## src/rtl/sram_arbiter_pkg.sv

```systemverilog
// Shared constants and types for the SRAM sequencer/arbiter.
// The tag id field is sized generously so any practical NumReq fits.
package sram_arbiter_pkg;

    localparam int AddrWidth   = 14;
    localparam int DataWidth   = 8;
    localparam int SramLatency = 2;

    // Wide enough for up to 256 requesters; upper bits stay zero for small NumReq.
    localparam int TagIdWidth  = 8;

    typedef struct packed {
        logic                  valid;
        logic [TagIdWidth-1:0] id;
    } tag_t;

    // The SRAM port accesses every cycle, so idle must be a read.
    localparam logic IdleRead = 1'b1;

    localparam tag_t TagNone = '{valid: 1'b0, id: '0};

endpackage

```

## src/rtl/sram_arbiter_rr.sv

```systemverilog
// Combinational round-robin arbiter: grants the first valid requester at or
// after ptr_i, wrapping cyclically.
module rr_arbiter #(
    parameter int NumReq   = 2,
    parameter int IdxWidth = (NumReq > 1) ? $clog2(NumReq) : 1
) (
    input  logic [NumReq-1:0]   valid_i,
    input  logic [IdxWidth-1:0] ptr_i,
    output logic [NumReq-1:0]   grant_o,
    output logic [IdxWidth-1:0] grant_idx_o,
    output logic                any_o
);

    function automatic int wrap_idx(input int base, input int off);
        int s;
        s = base + off;
        if (s >= NumReq) begin
            s = s - NumReq;
        end
        return s;
    endfunction

    always_comb begin
        grant_o     = '0;
        grant_idx_o = '0;
        any_o       = 1'b0;
        for (int off = 0; off < NumReq; off++) begin
            if (!any_o && valid_i[wrap_idx(int'(ptr_i), off)]) begin
                grant_o[wrap_idx(int'(ptr_i), off)] = 1'b1;
                grant_idx_o = IdxWidth'(wrap_idx(int'(ptr_i), off));
                any_o       = 1'b1;
            end
        end
    end

endmodule

```

## src/rtl/sram_arbiter.sv

```systemverilog
// Round-robin sequencer for a single registered asynchronous-SRAM port, with
// an in-order tag pipeline that routes read data back to its requester.
module sram_arbiter #(
    parameter int NumReq      = 2,
    parameter int AddrWidth   = sram_arbiter_pkg::AddrWidth,
    parameter int DataWidth   = sram_arbiter_pkg::DataWidth,
    parameter int SramLatency = sram_arbiter_pkg::SramLatency
) (
    input  logic                          clk_i,
    input  logic                          rst_i,
    input  logic [NumReq-1:0]             req_valid_i,
    output logic [NumReq-1:0]             req_ready_o,
    input  logic [NumReq-1:0]             req_we_i,
    input  logic [NumReq*AddrWidth-1:0]   req_addr_i,
    input  logic [NumReq*DataWidth-1:0]   req_wdata_i,
    output logic [NumReq-1:0]             rsp_valid_o,
    output logic [DataWidth-1:0]          rsp_rdata_o,
    output logic                          sram_read_o,
    output logic [AddrWidth-1:0]          sram_addr_o,
    output logic [DataWidth-1:0]          sram_wdata_o,
    input  logic [DataWidth-1:0]          sram_rdata_i
);
    import sram_arbiter_pkg::*;

    localparam int IdxWidth  = (NumReq > 1) ? $clog2(NumReq) : 1;
    localparam int TagStages = SramLatency + 1;

    logic [IdxWidth-1:0]  prio_q, prio_d;
    logic                 read_q, read_d;
    logic [AddrWidth-1:0] addr_q, addr_d;
    logic [DataWidth-1:0] wdata_q, wdata_d;
    tag_t                 tag_q [TagStages];
    tag_t                 tag_d [TagStages];

    logic [NumReq-1:0]    grant;
    logic [IdxWidth-1:0]  grant_idx;
    logic                 grant_any;
    logic                 fire;

    rr_arbiter #(
        .NumReq   (NumReq),
        .IdxWidth (IdxWidth)
    ) u_rr (
        .valid_i     (req_valid_i),
        .ptr_i       (prio_q),
        .grant_o     (grant),
        .grant_idx_o (grant_idx),
        .any_o       (grant_any)
    );

    // Nothing may be accepted while reset holds the command registers.
    assign req_ready_o = grant & {NumReq{~rst_i}};
    assign fire        = grant_any & ~rst_i;

    always_comb begin
        prio_d   = prio_q;
        read_d   = IdleRead;
        addr_d   = addr_q;
        wdata_d  = wdata_q;
        tag_d[0] = TagNone;
        if (fire) begin
            read_d   = ~req_we_i[grant_idx];
            addr_d   = req_addr_i[grant_idx*AddrWidth +: AddrWidth];
            wdata_d  = req_wdata_i[grant_idx*DataWidth +: DataWidth];
            prio_d   = (grant_idx == IdxWidth'(NumReq - 1)) ? '0 : grant_idx + IdxWidth'(1);
            tag_d[0] = '{valid: ~req_we_i[grant_idx], id: TagIdWidth'(grant_idx)};
        end
        for (int s = 1; s < TagStages; s++) begin
            tag_d[s] = tag_q[s-1];
        end
    end

    always_ff @(posedge clk_i or posedge rst_i) begin
        if (rst_i) begin
            prio_q  <= '0;
            read_q  <= IdleRead;
            addr_q  <= '0;
            wdata_q <= '0;
            for (int s = 0; s < TagStages; s++) begin
                tag_q[s] <= TagNone;
            end
        end else begin
            prio_q  <= prio_d;
            read_q  <= read_d;
            addr_q  <= addr_d;
            wdata_q <= wdata_d;
            for (int s = 0; s < TagStages; s++) begin
                tag_q[s] <= tag_d[s];
            end
        end
    end

    always_comb begin
        rsp_valid_o = '0;
        for (int k = 0; k < NumReq; k++) begin
            rsp_valid_o[k] = tag_q[TagStages-1].valid &&
                             (tag_q[TagStages-1].id == TagIdWidth'(k));
        end
    end

    assign rsp_rdata_o  = sram_rdata_i;
    assign sram_read_o  = read_q;
    assign sram_addr_o  = addr_q;
    assign sram_wdata_o = wdata_q;

endmodule
```

## config.mk

```make
export PLATFORM = ihp-sg13g2
export DESIGN_NAME = sram_arbiter
export DESIGN_NICKNAME = d
export VERILOG_FILES = /design/src/rtl/sram_arbiter_pkg.sv /design/src/rtl/sram_arbiter_rr.sv /design/src/rtl/sram_arbiter.sv
export SDC_FILE = /design/constraint.sdc
export NUM_CORES = 1
export LEC_CHECK = 0
export BUFFER_PORTS_ARGS = -buffer_cell sg13g2_buf_4
export CORE_MARGIN = 30
export CORE_UTILIZATION = 50
export CTS_CLUSTER_SIZE = 7
export DETAILED_ROUTE_END_ITERATION = 10
export GPL_TIMING_DRIVEN = 0
export PLACE_DENSITY = 0.85
export SLEW_MARGIN = 10
export SYNTH_ARGS = -nofsm -noshare
export SYNTH_HDL_FRONTEND = slang
export SYNTH_SLANG_ARGS = --single-unit
```

## constraint.sdc

```tcl
create_clock -name clk_i -period 3 [get_ports clk_i]
set_input_delay 0.9 -clock clk_i [delete_from_list [all_inputs] [get_ports clk_i]]
set_output_delay 0.9 -clock clk_i [all_outputs]
set_load 0.01 [all_outputs]
```

## ihp-sg13g2_excerpts/config.mk

```make
# Some lines of ihp-sg13g2/config.mk
# A value set with ?= is a default, which the design's own settings replace.
export DONT_USE_CELLS += \
sg13g2_lgcp_1 \
sg13g2_sighold \
sg13g2_slgcp_1 \
sg13g2_dfrbp_2
export IO_PLACER_V ?= Metal2
export IO_PLACER_H ?= Metal3
export CORE_MARGIN ?= 17.5
export PLACE_DENSITY ?= 0.65
export MIN_ROUTING_LAYER    ?= Metal2
export MAX_ROUTING_LAYER    ?= Metal5
```

## ihp-sg13g2_excerpts/tech.lef

```lef
# Some lines of ihp-sg13g2/lef/sg13g2_tech.lef
LAYER Metal2
  TYPE ROUTING ;
  DIRECTION VERTICAL ;
  PITCH 0.48 ;
  WIDTH 0.20 ;
END Metal2
LAYER Metal3
  TYPE ROUTING ;
  DIRECTION HORIZONTAL ;
  PITCH 0.42 ;
  WIDTH 0.20 ;
END Metal3
LAYER Metal4
  TYPE ROUTING ;
  DIRECTION VERTICAL ;
  PITCH 0.48 ;
  WIDTH 0.20 ;
END Metal4
LAYER Metal5
  TYPE ROUTING ;
  DIRECTION HORIZONTAL ;
  PITCH 0.42 ;
  WIDTH 0.20 ;
END Metal5
# Some lines of ihp-sg13g2/lef/sg13g2_stdcell.lef
SITE CoreSite
  CLASS CORE ;
  SIZE 0.48 BY 3.78 ;
END CoreSite
```

## ihp-sg13g2_excerpts/setRC.tcl

```tcl
# Some lines of ihp-sg13g2/setRC.tcl
# kohm/um and pF/um, for estimates until the routed wires are extracted.
set_layer_rc -layer Metal2 -resistance 2.53519E-03 -capacitance 1.69121E-04
set_layer_rc -layer Metal3 -resistance 1.54329E-03 -capacitance 1.82832E-04
set_layer_rc -layer Metal4 -resistance 6.31424E-04 -capacitance 1.66454E-04
set_layer_rc -layer Metal5 -resistance 6.84051E-04 -capacitance 8.57431E-05
set_wire_rc -signal -resistance 2.07259E-03 -capacitance 1.73072E-04
set_wire_rc -clock -resistance 2.48603E-03 -capacitance 1.44812E-04
```

## ihp-sg13g2_excerpts/cells.lib

```liberty
/* An excerpt, not the whole library; the values are those that the flow read. Cells: for some kinds
   of gate, the type with the most instances after synthesis of the first run. Some cells of the
   worst setup path after layout of the first run are included. Some of that path's arcs have their
   delay table, with only the index points near the path's slews and loads. The other tables are
   samples, cut to their first index points. Everything else is left out. */
/* ihp-sg13g2/lib/sg13g2_stdcell_typ_1p20V_25C.lib */
library (sg13g2_stdcell_typ_1p20V_25C) {
  delay_model : table_lookup;
  capacitive_load_unit (1,pf);
  leakage_power_unit : "1pW";
  time_unit : "1ns";
  voltage_unit : "1V";
  input_threshold_pct_fall : 50;
  input_threshold_pct_rise : 50;
  nom_temperature : 25;
  nom_voltage : 1.2;
  output_threshold_pct_fall : 50;
  output_threshold_pct_rise : 50;
  slew_lower_threshold_pct_fall : 20;
  slew_lower_threshold_pct_rise : 20;
  slew_upper_threshold_pct_fall : 80;
  slew_upper_threshold_pct_rise : 80;
  operating_conditions (sg13g2_stdcell_typ_1p20V_25C) {
    process : 1;
    temperature : 25;
    voltage : 1.2;
  }
  power_lut_template (POWER_7x7ds1) {
    variable_1 : input_transition_time;
    variable_2 : total_output_net_capacitance;
  }
  lu_table_template (TIMING_DELAY_7x7ds1) {
    variable_1 : input_net_transition;
    variable_2 : total_output_net_capacitance;
  }
  power_lut_template (passive_POWER_7x1ds1) {
    variable_1 : input_transition_time;
  }
  cell (sg13g2_and2_1) {
    area : 9.072;
    cell_leakage_power : 137.61;
    pin (X) {
      direction : "output";
      function : "(A*B)";
      internal_power () {
        related_pin : "B";
        rise_power (POWER_7x7ds1) {
          index_1 ("0.0186, 0.0966, 0.174");
          index_2 ("0.001, 0.0234, 0.039");
          values ( \
            "0.00794628, 0.00835555, 0.00835794", \
            "0.00769558, 0.00806195, 0.00815991", \
            "0.00764991, 0.00795531, 0.00799066" \
          );
        }
      }
    }
    pin (A) {
      direction : "input";
      capacitance : 0.00254256;
    }
    pin (B) {
      direction : "input";
      capacitance : 0.00253612;
    }
  }
  cell (sg13g2_buf_1) {
    area : 7.2576;
    pin (X) {
      direction : "output";
      function : "A";
      timing () {
        related_pin : "A";
        timing_sense : positive_unate;
        timing_type : combinational;
        cell_fall (TIMING_DELAY_7x7ds1) {
          index_1 ("0.0186, 0.0966");
          index_2 ("0.039, 0.0648");
          values ( \
            "0.142774, 0.200168", \
            "0.177085, 0.234525" \
          );
        }
      }
    }
    pin (A) {
      direction : "input";
      capacitance : 0.00226339;
    }
  }
  cell (sg13g2_buf_4) {
    area : 14.5152;
    pin (X) {
      direction : "output";
      function : "A";
      timing () {
        related_pin : "A";
        timing_sense : positive_unate;
        timing_type : combinational;
        cell_rise (TIMING_DELAY_7x7ds1) {
          index_1 ("0.0186, 0.0966, 0.174");
          index_2 ("0.001, 0.0936, 0.156");
          values ( \
            "0.0708627, 0.146472, 0.190494", \
            "0.112562, 0.189354, 0.233147", \
            "0.142069, 0.221334, 0.264958" \
          );
        }
      }
    }
    pin (A) {
      direction : "input";
      capacitance : 0.00370215;
    }
  }
  cell (sg13g2_buf_8) {
    area : 23.5872;
    pin (X) {
      direction : "output";
      function : "A";
      timing () {
        related_pin : "A";
        timing_sense : positive_unate;
        timing_type : combinational;
        cell_fall (TIMING_DELAY_7x7ds1) {
          index_1 ("0.0966, 0.174, 0.3294");
          index_2 ("0.001, 0.1872");
          values ( \
            "0.100198, 0.166951", \
            "0.124937, 0.193854", \
            "0.160674, 0.234479" \
          );
        }
      }
    }
    pin (A) {
      direction : "input";
      capacitance : 0.00856578;
    }
  }
  cell (sg13g2_dfrbpq_1) {
    area : 48.9888;
    cell_leakage_power : 510.516;
    pin (Q) {
      direction : "output";
      function : "IQ";
    }
    pin (CLK) {
      direction : "input";
      capacitance : 0.00276968;
      internal_power () {
        rise_power (passive_POWER_7x1ds1) {
          index_1 ("0.0186, 0.0966");
          values ( \
            "0.0110468, 0.0106605" \
          );
        }
      }
    }
    pin (D) {
      direction : "input";
      capacitance : 0.00141962;
    }
    pin (RESET_B) {
      direction : "input";
      capacitance : 0.00508666;
    }
    ff (IQ,IQN) {
      clear : "RESET_B'";
      clocked_on : "CLK";
      next_state : "D";
    }
  }
  cell (sg13g2_inv_1) {
    area : 5.4432;
    cell_leakage_power : 63.0032;
    pin (Y) {
      direction : "output";
      function : "!(A)";
    }
    pin (A) {
      direction : "input";
      capacitance : 0.00286745;
    }
  }
  cell (sg13g2_inv_4) {
    area : 10.8864;
    pin (Y) {
      direction : "output";
      function : "!(A)";
      timing () {
        related_pin : "A";
        timing_sense : negative_unate;
        timing_type : combinational;
        cell_fall (TIMING_DELAY_7x7ds1) {
          index_1 ("0.0186, 0.0966");
          index_2 ("0.001, 0.0936, 0.156");
          values ( \
            "0.0162646, 0.0721143, 0.106943", \
            "0.0319803, 0.117677, 0.155566" \
          );
        }
      }
    }
    pin (A) {
      direction : "input";
      capacitance : 0.0112211;
    }
  }
  cell (sg13g2_nor3_1) {
    area : 9.072;
    pin (Y) {
      direction : "output";
      function : "!(A+B+C)";
      timing () {
        related_pin : "A";
        timing_sense : negative_unate;
        timing_type : combinational;
        cell_rise (TIMING_DELAY_7x7ds1) {
          index_1 ("0.0186, 0.0966, 0.174");
          index_2 ("0.001, 0.0234");
          values ( \
            "0.0767666, 0.275602", \
            "0.10234, 0.302984", \
            "0.117871, 0.324683" \
          );
        }
      }
    }
    pin (A) {
      direction : "input";
      capacitance : 0.00301098;
    }
    pin (B) {
      direction : "input";
      capacitance : 0.00302226;
    }
    pin (C) {
      direction : "input";
      capacitance : 0.00289876;
    }
  }
}
```

Yosys cells after proc, flatten, opt, wreduce, memory -nomap -nowiden
Index checks and enable logic that the tools add are counted.
- bits in registers: 51
- $mul: 1
- shift-type cells: 2
- $add $sub $neg: 4
- bitwise logic cells: 5
- reduce and logical (&&, ||, !) cells: 7
- muxes and demuxes: 25
- equal/unequal tests: 1
- order comparisons: 9
- operators with widths (kind ; number):
    < comparator 32 x 3 -> 1 bit (second input constant) ; 4
    two-way mux 32 bit ; 4
    >= comparator 32 x 1 -> 1 bit (second input constant) ; 2
    >= comparator 32 x 3 -> 1 bit (second input constant) ; 1
    subtractor 32 x 3 -> 32 bit (second input constant) ; 1
    variable part select 28 x 6 -> 14 bit ; 1
    two-way mux 1 bit ; 16
    variable part select 16 x 5 -> 8 bit ; 1
    two-way mux 9 bit ; 1
    equality test 8 x 1 -> 1 bit (second input constant) ; 1
    zero test 8 bit ; 1
    logical AND 1 bit ; 5
    multiplier 1 x 3 -> 4 bit (second input constant) ; 1
    two-way mux 2 bit ; 2
    subtractor 1 x 2 -> 3 bit (second input constant) ; 1
    adder 1 x 1 -> 2 bit (second input constant) ; 1
    bitwise AND 2 bit ; 1
    demux 1 bit (select 1 bit) ; 2
    >= comparator 1 x 2 -> 1 bit (second input constant) ; 1
    < comparator 1 x 2 -> 1 bit (second input constant) ; 1
    NOT 1 bit ; 2
    OR 2 bit ; 1
    adder 1 bit (second input constant) ; 1
    bitwise AND 1 bit ; 1
    zero test 1 bit ; 1

Depth between registers and ports, before layout
Gate-level depths: netlist of the first run.
- depth after elaboration: 16
- mapped depth: 5

Modules after synthesis
Synthesis of the first run repeated with hierarchy kept, for this count alone.
- cell total of the unflattened synthesis: 107
- area, all modules: 2632.7 sq um
- by module, submodules not included (module ; times used ; sequential area each (sq um) ; area an instance (sq um) ; cells an instance):
    sram_arbiter ; 1 ; 1469.7 ; 2583.7 ; 101
    rr_arbiter ; 1 ; 0.0 ; 49.0 ; 6

Least setup slack after synthesis of the first run
Ideal clock, no wire load.
- kind: input -> output
- start: in rst_i
- end: out req_ready_o[1]
- cell stages on the path: 4
- data required time: 2.100 ns
- buffers on the path: 3
- data arrival time: 1.315 ns
- path slack: 0.785 ns
- cell sequence: buf_4 -> buf_1 -> nor3_1 -> buf_1
- cells in the longest elaborated chain, start to end: 2
- RTL lines (element ; line ; text):
    start, declared ; sram_arbiter.sv:10 ; input logic rst_i,
    NOT 1 bit ; sram_arbiter.sv:52 ; assign req_ready_o = grant & {NumReq{~rst_i}};
    bitwise AND 2 bit ; sram_arbiter.sv:52 ;
    end, declared ; sram_arbiter.sv:12 ; output logic [NumReq-1:0] req_ready_o,
Every way passes these cells.

Worst setup path in the final report of the first run
- start: in req_valid_i[1]
- end: out req_ready_o[1]
- cells in the longest elaborated chain, start to end: 8
- elaborated cells on any way between the ends: 13
- RTL lines (element ; line ; text):
    start, declared ; sram_arbiter.sv:11 ; input logic [NumReq-1:0] req_valid_i,
    two-way mux 1 bit (not written as such) (3 in series) ; sram_arbiter_rr.sv:28 ; if (!any_o && valid_i[wrap_idx(int'(ptr_i), off)]) begin
    two-way mux 1 bit ; sram_arbiter_rr.sv:28 ;
    zero test 1 bit ; sram_arbiter_rr.sv:28 ;
    logical AND 1 bit ; sram_arbiter_rr.sv:28 ;
    two-way mux 2 bit * ; sram_arbiter_rr.sv:28 ;
    bitwise AND 2 bit * ; sram_arbiter.sv:52 ;
Every way passes the cells marked *; elsewhere a longest branch is shown, timed or not. The select of a mux whose other input is x is not followed.

The excerpt's cells in the synthesized netlist of the first run
- cells by type (cell ; number ; area (sq um)):
    dfrbpq_1 ; 30 ; 1469.7
    inv_1 ; 24 ; 130.6
    and2_1 ; 23 ; 208.7
    buf_1 ; 13 ; 94.3
    buf_8 ; 7 ; 165.1
    buf_4 ; 7 ; 101.6
    inv_4 ; 1 ; 10.9
    nor3_1 ; 1 ; 9.1
    other types (14) ; 79 ; 895.5
    all cells ; 185 ; 3085.5

Cell delays on the worst setup path of the routed design of the first run
With extracted wires. A load is pins plus wire; the timer also models wire resistance, so a delay can differ from the table's value at that load.
- kind: input -> output
- arrival at the input port: 0.9000 ns
- arcs (cell ; timing arc ; edge in and out ; wire delay to the input (ns) ; input slew (ns) ; load (pF) ; cell delay (ns)):
    buf_8 ; A->X ; rise->rise ; 0.0001 ; 0.0002 ; 0.0397 ; 0.0617
    inv_4 ; A->Y ; rise->fall ; 0.0009 ; 0.0312 ; 0.0154 ; 0.0282
    buf_1 ; A->X ; fall->fall ; 0.0001 ; 0.0194 ; 0.0473 ; 0.1614
    buf_8 ; A->X ; fall->fall ; 0.0002 ; 0.1506 ; 0.0162 ; 0.1230
    nor3_1 ; A->Y ; fall->rise ; 0.0001 ; 0.0268 ; 0.0077 ; 0.1388
    buf_1 ; A->X ; rise->rise ; 0.0001 ; 0.1327 ; 0.0066 ; 0.1094
    buf_4 ; A->X ; rise->rise ; 0.0001 ; 0.0396 ; 0.0152 ; 0.0936
- data arrival time: 1.6181 ns
- data required time: 2.1000 ns
- path slack: 0.4819 ns

==> impl_metrics.yaml, run 1 <==
clock_tree:
  cts_hold_buffers: 0
  cts.reportedPaths.clkPinSlew_ns: 0.03
  clock_path_buffers: 2
  cts_tree: "done"
  ctsResizeCount: 0
  htree_levels: 3
  sinks_on_the_clock_net: 30
  numCtsBuffers: 9
  cts.repair_timing.setup_buffer_count: 0
  clock_insertion_delay_at_the_later_pin_of_the_skew_report_ns: 0.22
  cts.root.buffer_cell: "sg13g2_buf_4"
yosys:
  syn-mean-instance-area_um2: 16.68
  yosys.area.top_type_share_pct: 47.63
  synthMostInstantiatedCell: "sg13g2_dfrbpq_1"
  syn_area_mm2: 0.003086
  ys_ff_latch: 30
  ys_dominant_reg_cell: "sg13g2_dfrbpq_1"
  area_leader_netlist: "sg13g2_dfrbpq_1"
  leading_post_synthesis_cells_by_cell_area: "sg13g2_dfrbpq_1 48%, sg13g2_a221oi_1 10%, sg13g2_a22oi_1 7.7%"
  postSynthCellCount: 185
  ys.warnings.count: 1
  synth.lib_cells_used.distinct: 22
  synth_nets: 243
  synth_sequential_area_ratio_pct: 47.63
  netlist_top_cells_count: "30 x sg13g2_dfrbpq_1, 24 x sg13g2_inv_1, 23 x sg13g2_and2_1, 23 x sg13g2_o21ai_1"
critical_path:
  setup.reg_to_reg.worst_slack_ns: 1.97
  worstRegToRegCells: 5
  cp-end-kind: "output port"
  critical_path.max_fanout: 8
  cp.buffers_inverters: 6
  path_cells: "buf_8 > inv_4 > buf_1 > buf_8 > nor3_1 > buf_1 > buf_4"
  start_kind: "input pin"
  max_stage_delay_ns: 0.16
  worstSetupPathType: "input pin to output port"
  critical_path_cell_with_the_highest_stage_delay: "sg13g2_buf_1"
  worst_ep_required_time_ns: 2.10
  critPathTopFamily: "buffers and inverters"
  critical_path.reg2reg.endpoint: "sram_addr_o[10]"
  rr_startpoint: "prio_q"
  worst-endpoint-arrival_ns: 1.62
final_layout:
  nFillCells: 258
  finish.net_count: 359
  drive_gt1_share_pct: 36.88
  flow.area_growth_from_synthesis_pct: 48.56
  antenna_cells: 0
global_route:
  grt_pass1_vias: 1828
  globalRouteOverflowTotal: 0
  grt_start_max_net_pins: 9
  grt_first_pass_wirelength_um: 13720
  grt_antenna_before_repair: 0
  track_usage_pct: 6.599
sta:
  clock_skew_ns: 0.008844
  finalSetupViolCount: 0
  min_period_over_period_pct: 83.94
  tns_ns: 0
  grt_setup_unrepaired: "no"
  drv_fanout: 0
  timing.fmax_ghz: 0.3971
  drv_slew: 0
  worstMarginPinSlew_ns: 0.2258
  max_slew_margin_pct: 90.99
  finalHoldWorstSlack_ns: 0.1957
  post-route-min-period_ns: 2.518
  timing.final.hold_violations: 0
routing:
  wl_um: 9377
  drt_first_pass_iters: 4
  detailedRoute.firstIterationViolations: 127
  route.vias.total: 1776
  detail-route-antenna-nets: 0
  route.detailed.drc: 0
  viasPerCell: 5.900
  avgRoutedWirePerCell_um: 31.15
hold_path:
  holdCritPathClass: "register to register"
  hold-path-cell-count: 0
  min_to: "tag_q[0]"
  hold_path.startpoint: "tag_d[0]"
floorplanning:
  num_rows: 20
  floorplan.initialDensity_pct: 52.18
  n_tap_cell: 0
  dieWidth_um: 138.6
  dieArea_mm2: 0.01920
  die_y_um: 138.6
  core-area_mm2: 0.005915
  boundaryPins: 93
pwr:
  ir_worst_vdd_mv: 1.350
  power-per-cell-area_mw_per_mm2: 227.3
  power.static_leakage_nw: 126.0
outcome:
  run_status: "finished, final reports clean"
placement:
  hpwlAfterDp_um: 8005
  numPortBuffers: 82
  place.gp.congestion: 0.5408
flow_run:
  maxCapViolCount: 0
## cells in the final DEF (no fill, tap or decap)
cell type and instances:
sg13g2_nand2b_1 1, sg13g2_buf_4 98, sg13g2_nor2b_2 1, sg13g2_a21oi_1 2, sg13g2_inv_2 1, sg13g2_a21o_1 1, sg13g2_or2_2 1, sg13g2_buf_8 7
sg13g2_a22oi_1 22, sg13g2_dfrbpq_1 30, sg13g2_nand2b_2 1, sg13g2_inv_1 26, sg13g2_nor2b_1 1, sg13g2_nand3_1 1, sg13g2_a221oi_1 22, sg13g2_buf_1 36
sg13g2_and2_1 23, sg13g2_nand2_2 1, sg13g2_nor3_1 1, sg13g2_inv_4 1, sg13g2_and4_1 1, sg13g2_o21ai_1 23
## kinds of logic after synthesis
| family | Yosys count | synth area share, % |
|---|---|---|
| simple gates | 32 | 9.997 |
| flops | 30 | 47.63 |
| buf+inv | 53 | 16.52 |
| compound gates | 70 | 25.85 |
## final cells by class
type | count | area [µm²] | area share (%)
Sequential cell | 30 | 1470 | 32.05
Timing Repair Buffer | 105 | 1357 | 29.60
Multi-Input combinational cell | 102 | 1107 | 24.14
Buffer | 27 | 361.1 | 7.875
Inverter | 26 | 148.8 | 3.245
Clock buffer | 9 | 130.6 | 2.849
Clock inverter | 2 | 10.89 | 0.2374
## registers in the layout, indices dropped and copies added (netlist names)
register	cells
tag_d	4
prio_q	1
sram_wdata_o	8
sram_read_o	1
tag_q	2
sram_addr_o	14
## metal layers
metal | part of all wire [%] | routed length (µm) | track usage [%] | vias up
Metal1 | - | - | - | 907
Metal2 | 56 | 5268 | 17.69 | 825
Metal3 | 41 | 3848 | 9.511 | 44
Metal4 | 2.8 | 260 | 0.1400 | 0
Metal5 | 0 | 0 | 0 | -
## worst reg2reg max path, stage delays in order, from the launching register on
cell,delay [ns]
sg13g2_dfrbpq_1,0.21
sg13g2_nor2b_2,0.18
sg13g2_buf_8,0.13
sg13g2_buf_1,0.18
sg13g2_o21ai_1,0.10
sg13g2_a22oi_1,0.10
## worst max path at each step
| stage | from | cells past startpoint | slack [ns] | end |
|---|---|---|---|---|
| finish | req_valid_i[1] | 7 | 0.48 | req_ready_o[1] |
| floorplan | rst_i | 4 | 0.78 | req_ready_o[1] |
| global placement | req_valid_i[0] | 6 | 0.57 | req_ready_o[1] |
| CTS | req_valid_i[1] | 7 | 0.48 | req_ready_o[1] |
| detailed placement | req_valid_i[1] | 7 | 0.48 | req_ready_o[1] |
| global route | req_valid_i[1] | 7 | 0.44 | req_ready_o[1] |
## through the flow
stage,total power [mW],worst slack (ns),instance area [µm²],instances,util [%]
after floorplan,0.7074,0.7847,3086,185,-
after global placement,0.8262,0.5724,4277,267,72.30
after detailed placement,0.8413,0.4840,4443,290,75.12
after CTS,1.048,0.4804,4585,301,77.52
after global routing,1.081,0.4369,4585,301,77.52
final,1.042,0.4819,4585,301,77.52
## report_power, final
group | internal [mW] | switching [mW]
Clock | 0.111 | 0.0963
Combinational | 0.129 | 0.0991
Sequential | 0.590 | 0.0168
Note: power is estimated with default switching activity, not from simulation.
==> run 2, diff against run 1 <==
CORE_UTILIZATION = 43   (was 50)
PLACE_DENSITY = 0.78   (was 0.85)
clock period = 2.3 ns   (was 3 ns; I/O delays follow)
==> impl_metrics.yaml, run 2 (synthesis results as in run 1) <==
final_layout:
  flow.area_growth_from_synthesis_pct: 48.56
  finish.net_count: 359
  drive_gt1_share_pct: 36.88
  layout_commonest_cell: "sg13g2_buf_4"
  layout_common_cells: "98 x sg13g2_buf_4, 36 x sg13g2_buf_1, 30 x sg13g2_dfrbpq_1, 26 x sg13g2_inv_1"
  antenna_cells: 0
  max_ffs_per_register: 14
routing:
  viasPerCell: 5.631
  wl_um: 9321
  detailedRoute.firstIterationViolations: 104
  route.detailed.drc: 0
  avgRoutedWirePerCell_um: 30.97
  route.vias.total: 1695
  detail-route-antenna-nets: 0
  drt_first_pass_iters: 4
global_route:
  globalRouteOverflowTotal: 0
  track_usage_pct: 6.099
  grt_antenna_before_repair: 0
  grt_pass1_vias: 1901
  grt_start_max_net_pins: 9
  grt_first_pass_wirelength_um: 13850
floorplanning:
  dieArea_mm2: 0.02094
  n_tap_cell: 0
  core-area_mm2: 0.007025
  dieWidth_um: 144.7
  die_y_um: 144.7
  num_rows: 22
  boundaryPins: 93
  floorplan.initialDensity_pct: 43.93
critical_path:
  setup.reg_to_reg.worst_slack_ns: 1.25
  critical_path.reg2reg.endpoint: "sram_addr_o[4]"
  worstRegToRegCells: 5
  critPathTopFamily: "buffers and inverters"
  rr_startpoint: "prio_q"
  start_kind: "input pin"
  worstSetupPathType: "input pin to output port"
  max_stage_delay_ns: 0.17
  path_cells: "buf_8 > inv_4 > buf_1 > buf_8 > nor3_1 > buf_1 > buf_4"
  worst-endpoint-arrival_ns: 1.38
  critical_path_cell_with_the_highest_stage_delay: "sg13g2_buf_1"
  cp-end-kind: "output port"
  critical_path.max_fanout: 8
  cp.buffers_inverters: 6
  worst_ep_required_time_ns: 1.61
hold_path:
  holdCritPathClass: "register to register"
  min_to: "tag_q[0]"
  hold-path-cell-count: 0
  hold_path.startpoint: "tag_d[0]"
sta:
  grt_setup_unrepaired: "no"
  max_slew_margin_pct: 90.01
  tns_ns: 0
  fin_ws_ns: 0.2274
  drv_fanout: 0
  min_period_over_period_pct: 90.11
  finalSetupViolCount: 0
  finalHoldWorstSlack_ns: 0.1920
  drv_slew: 0
  clock_skew_ns: 0.002426
  worstMarginPinSlew_ns: 0.2504
  timing.fmax_ghz: 0.4825
  post-route-min-period_ns: 2.073
  timing.final.hold_violations: 0
clock_tree:
  cts.root.buffer_cell: "sg13g2_buf_4"
  cts.repair_timing.setup_buffer_count: 0
  cts_hold_buffers: 0
  cts_tree: "done"
  htree_levels: 3
  numCtsBuffers: 9
  ctsResizeCount: 0
  clock_path_buffers: 2
  cts.reportedPaths.clkPinSlew_ns: 0.04
  clock_insertion_delay_at_the_later_pin_of_the_skew_report_ns: 0.22
  sinks_on_the_clock_net: 30
placement:
  numPortBuffers: 82
  post-place-ws_ns: 0.2133
  hpwlAfterDp_um: 7944
  place.gp.congestion: 0.5766
pwr:
  swShare_pct: 20.29
  power.static_leakage_nw: 189.2
  p_seq_share_pct: 58.2
  power_frac_clock_pct: 20.0
  fin_total_pwr_mw: 1.358
  power_switching_mw: 0.2756
  power-per-cell-area_mw_per_mm2: 296.3
  internal-power_mw: 1.083
  power.combinational.fraction_pct: 21.8
  ir_worst_vdd_mv: 4.544
outcome:
  run_status: "finished, final reports clean"
flow_run:
  maxCapViolCount: 0
-- run 2: how the worst max path moves through the flow --
stage | from | end | slack, ns | cells past startpoint
6_report | req_valid_i[1] | req_ready_o[1] | 0.23 | 7
5_1_grt | req_valid_i[1] | req_ready_o[1] | 0.16 | 7
4_1_cts | req_valid_i[1] | req_ready_o[1] | 0.21 | 7
3_5_place_dp | req_valid_i[1] | req_ready_o[1] | 0.21 | 7
3_3_place_gp | rst_i | sram_wdata_o[4] | 0.17 | 5
2_1_floorplan | rst_i | sram_addr_o[0] | 0.48 | 5
-- run 2: power groups by stage --
stage | combinational, mW | clock, mW | sequential (mW)
after global routing | 0.320 | 0.293 | 0.796
after CTS | 0.299 | 0.275 | 0.792
after detailed placement | 0.299 | 0 | 0.798
final | 0.296 | 0.271 | 0.791
after global placement | 0.283 | 0 | 0.796
after floorplan | 0.119 | 0 | 0.804
-- run 2: layout make-up --
type	count	area, µm²
fill	367	2440
sequential	30	1470
timing repair buffer	105	1357
multi-input combinational	102	1107
buffer	27	361.1
inverter	26	148.8
clock buffer	9	130.6
clock inverter	2	10.89
-- run 2: layer usage --
metal,track usage (%),vias up,routed length [µm]
Metal5,0,-,0
Metal4,0,0,133
Metal3,10.68,23,4545
Metal2,14.06,756,4643
Metal1,-,916,-
-- run 2: metrics by stage --
step,cells,area [µm²],util (%)
after global routing,301,4585,65.26
final,301,4585,65.26
after global placement,267,4277,60.87
after floorplan,185,3086,-
after detailed placement,290,4443,63.25
after CTS,301,4585,65.26
==> run 3, diff against run 2 <==
CORE_ASPECT_RATIO = 1.4   (was default)
HOLD_SLACK_MARGIN = 0.02   (was default)
clock period = 1.7 ns   (was 2.3 ns; I/O delays follow)
==> impl_metrics.yaml, run 3 (synthesis results as in run 1) <==
routing:
  route.detailed.drc: 0
  detailedRoute.firstIterationViolations: 140
  wl_um: 9446
  route.vias.total: 1757
  drt_first_pass_iters: 4
  viasPerCell: 5.837
  detail-route-antenna-nets: 0
  avgRoutedWirePerCell_um: 31.38
floorplanning:
  dieWidth_um: 131.6
  boundaryPins: 93
  n_tap_cell: 0
  dieArea_mm2: 0.02109
  core-area_mm2: 0.006982
  num_rows: 26
  die_y_um: 160.2
  floorplan.initialDensity_pct: 44.20
sta:
  timing.fmax_ghz: 0.6088
  finalHoldWorstSlack_ns: 0.1938
  min_period_over_period_pct: 96.63
  drv_slew: 0
  grt_setup_unrepaired: "no"
  drv_fanout: 0
  max_slew_margin_pct: 89.68
  worstMarginPinSlew_ns: 0.2589
  finalSetupViolCount: 0
  timing.final.hold_violations: 0
  post-route-min-period_ns: 1.643
  clock_skew_ns: 0.009459
  tns_ns: 0
flow_run:
  maxCapViolCount: 0
clock_tree:
  clock_insertion_delay_at_the_later_pin_of_the_skew_report_ns: 0.23
  cts_tree: "done"
  cts.reportedPaths.clkPinSlew_ns: 0.03
  cts.root.buffer_cell: "sg13g2_buf_4"
  clock_path_buffers: 2
  cts_hold_buffers: 0
  sinks_on_the_clock_net: 30
  numCtsBuffers: 9
  htree_levels: 3
final_layout:
  nFillCells: 373
  flow.area_growth_from_synthesis_pct: 48.85
  finish.net_count: 359
  multi_input_comb_area_mm2: 0.001114
  finalCoreUtilization_pct: 65.80
  drive_gt1_share_pct: 37.54
  max_ffs_per_register: 14
  area.sequential_mm2: 0.001470
  layout_commonest_cell: "sg13g2_buf_4"
  final_cell_area_mm2: 0.004594
  fin_cells: 301
  antenna_cells: 0
  layout_common_cells: "98 x sg13g2_buf_4, 35 x sg13g2_buf_1, 30 x sg13g2_dfrbpq_1, 26 x sg13g2_inv_1"
placement:
  numPortBuffers: 82
  hpwlAfterDp_um: 8007
  place.gp.congestion: 0.5585
  place_area_mm2: 0.004443
  place_inst: 290
critical_path:
  worstSetupPathType: "input pin to output port"
  worst_ep_required_time_ns: 1.19
  critical_path.max_fanout: 6
  worst-endpoint-arrival_ns: 1.13
  start_kind: "input pin"
  worstRegToRegCells: 5
  cp-end-kind: "output port"
pwr:
  ir_worst_vdd_mv: 2.920
  power.static_leakage_nw: 185.5
  power-per-cell-area_mw_per_mm2: 400.8
hold_path:
  hold-path-cell-count: 0
  holdCritPathClass: "register to register"
outcome:
  run_status: "finished, final reports clean"
global_route:
  globalRouteOverflowTotal: 0
  grt_start_max_net_pins: 9
  grt_antenna_before_repair: 0
  grt_pass1_vias: 1852
  track_usage_pct: 6.145
  grt_first_pass_wirelength_um: 13660
run 3: stage by stage:
| step | worst slack [ns] | power, mW |
|---|---|---|
| finish | 0.05731 | 1.842 |
| global route | 0.01752 | 1.921 |
| CTS | 0.03215 | 1.856 |
| detailed placement | -0.05255 | 1.482 |
| global placement | -0.2775 | 1.460 |
| floorplan | 0.06286 | 1.248 |
run 3: report_power, final:
part	internal, mW	switching [mW]
combinational	0.228	0.174
sequential	1.04	0.0274
clock	0.197	0.175
run 3: final timing paths:
kind / from / end / slack [ns]
setup / recovery: req_valid_i[0] / req_ready_o[1] / 0.06
hold / removal: tag_d[8] / tag_q[8] / 0.19
setup reg to reg: prio_q / sram_wdata_o[1] / 0.66
hold reg to reg: tag_d[8] / tag_q[8] / 0.19
max in group asynchronous: rst_i / sram_wdata_o[5] / 0.63
min in group asynchronous: rst_i / sram_wdata_o[0] / 0.82
run 3: cell type report:
class                   count  area share [%]
plain buffers              27           7.859
clock buffers               9           2.844
clock inverters             2          0.2370
inverters                  26           3.239
multi-input cells         102           24.25
flip-flops and latches     30           31.99
repair buffers            105           29.58
run 3: timing repair:
item	in CTS	in global routing
endpoints found under the setup margin	1	1
resized for setup	1	1
endpoints found under the hold margin	0	0
setup buffers	0	0
run 3: worst max-delay path: stages:
cell and delay, ns:
sg13g2_buf_4 0.08, sg13g2_nor2b_2 0.23, sg13g2_buf_8 0.13, sg13g2_nor3_2 0.03
sg13g2_buf_1 0.07, sg13g2_buf_4 0.08
run 3: per-layer routing:
layer	up-vias	wire length [µm]	global-route usage (%)
Metal5	-	0	0
Metal3	50	3987	8.993
Metal1	909	-	-
Metal4	0	343	0
Metal2	798	5115	16.45
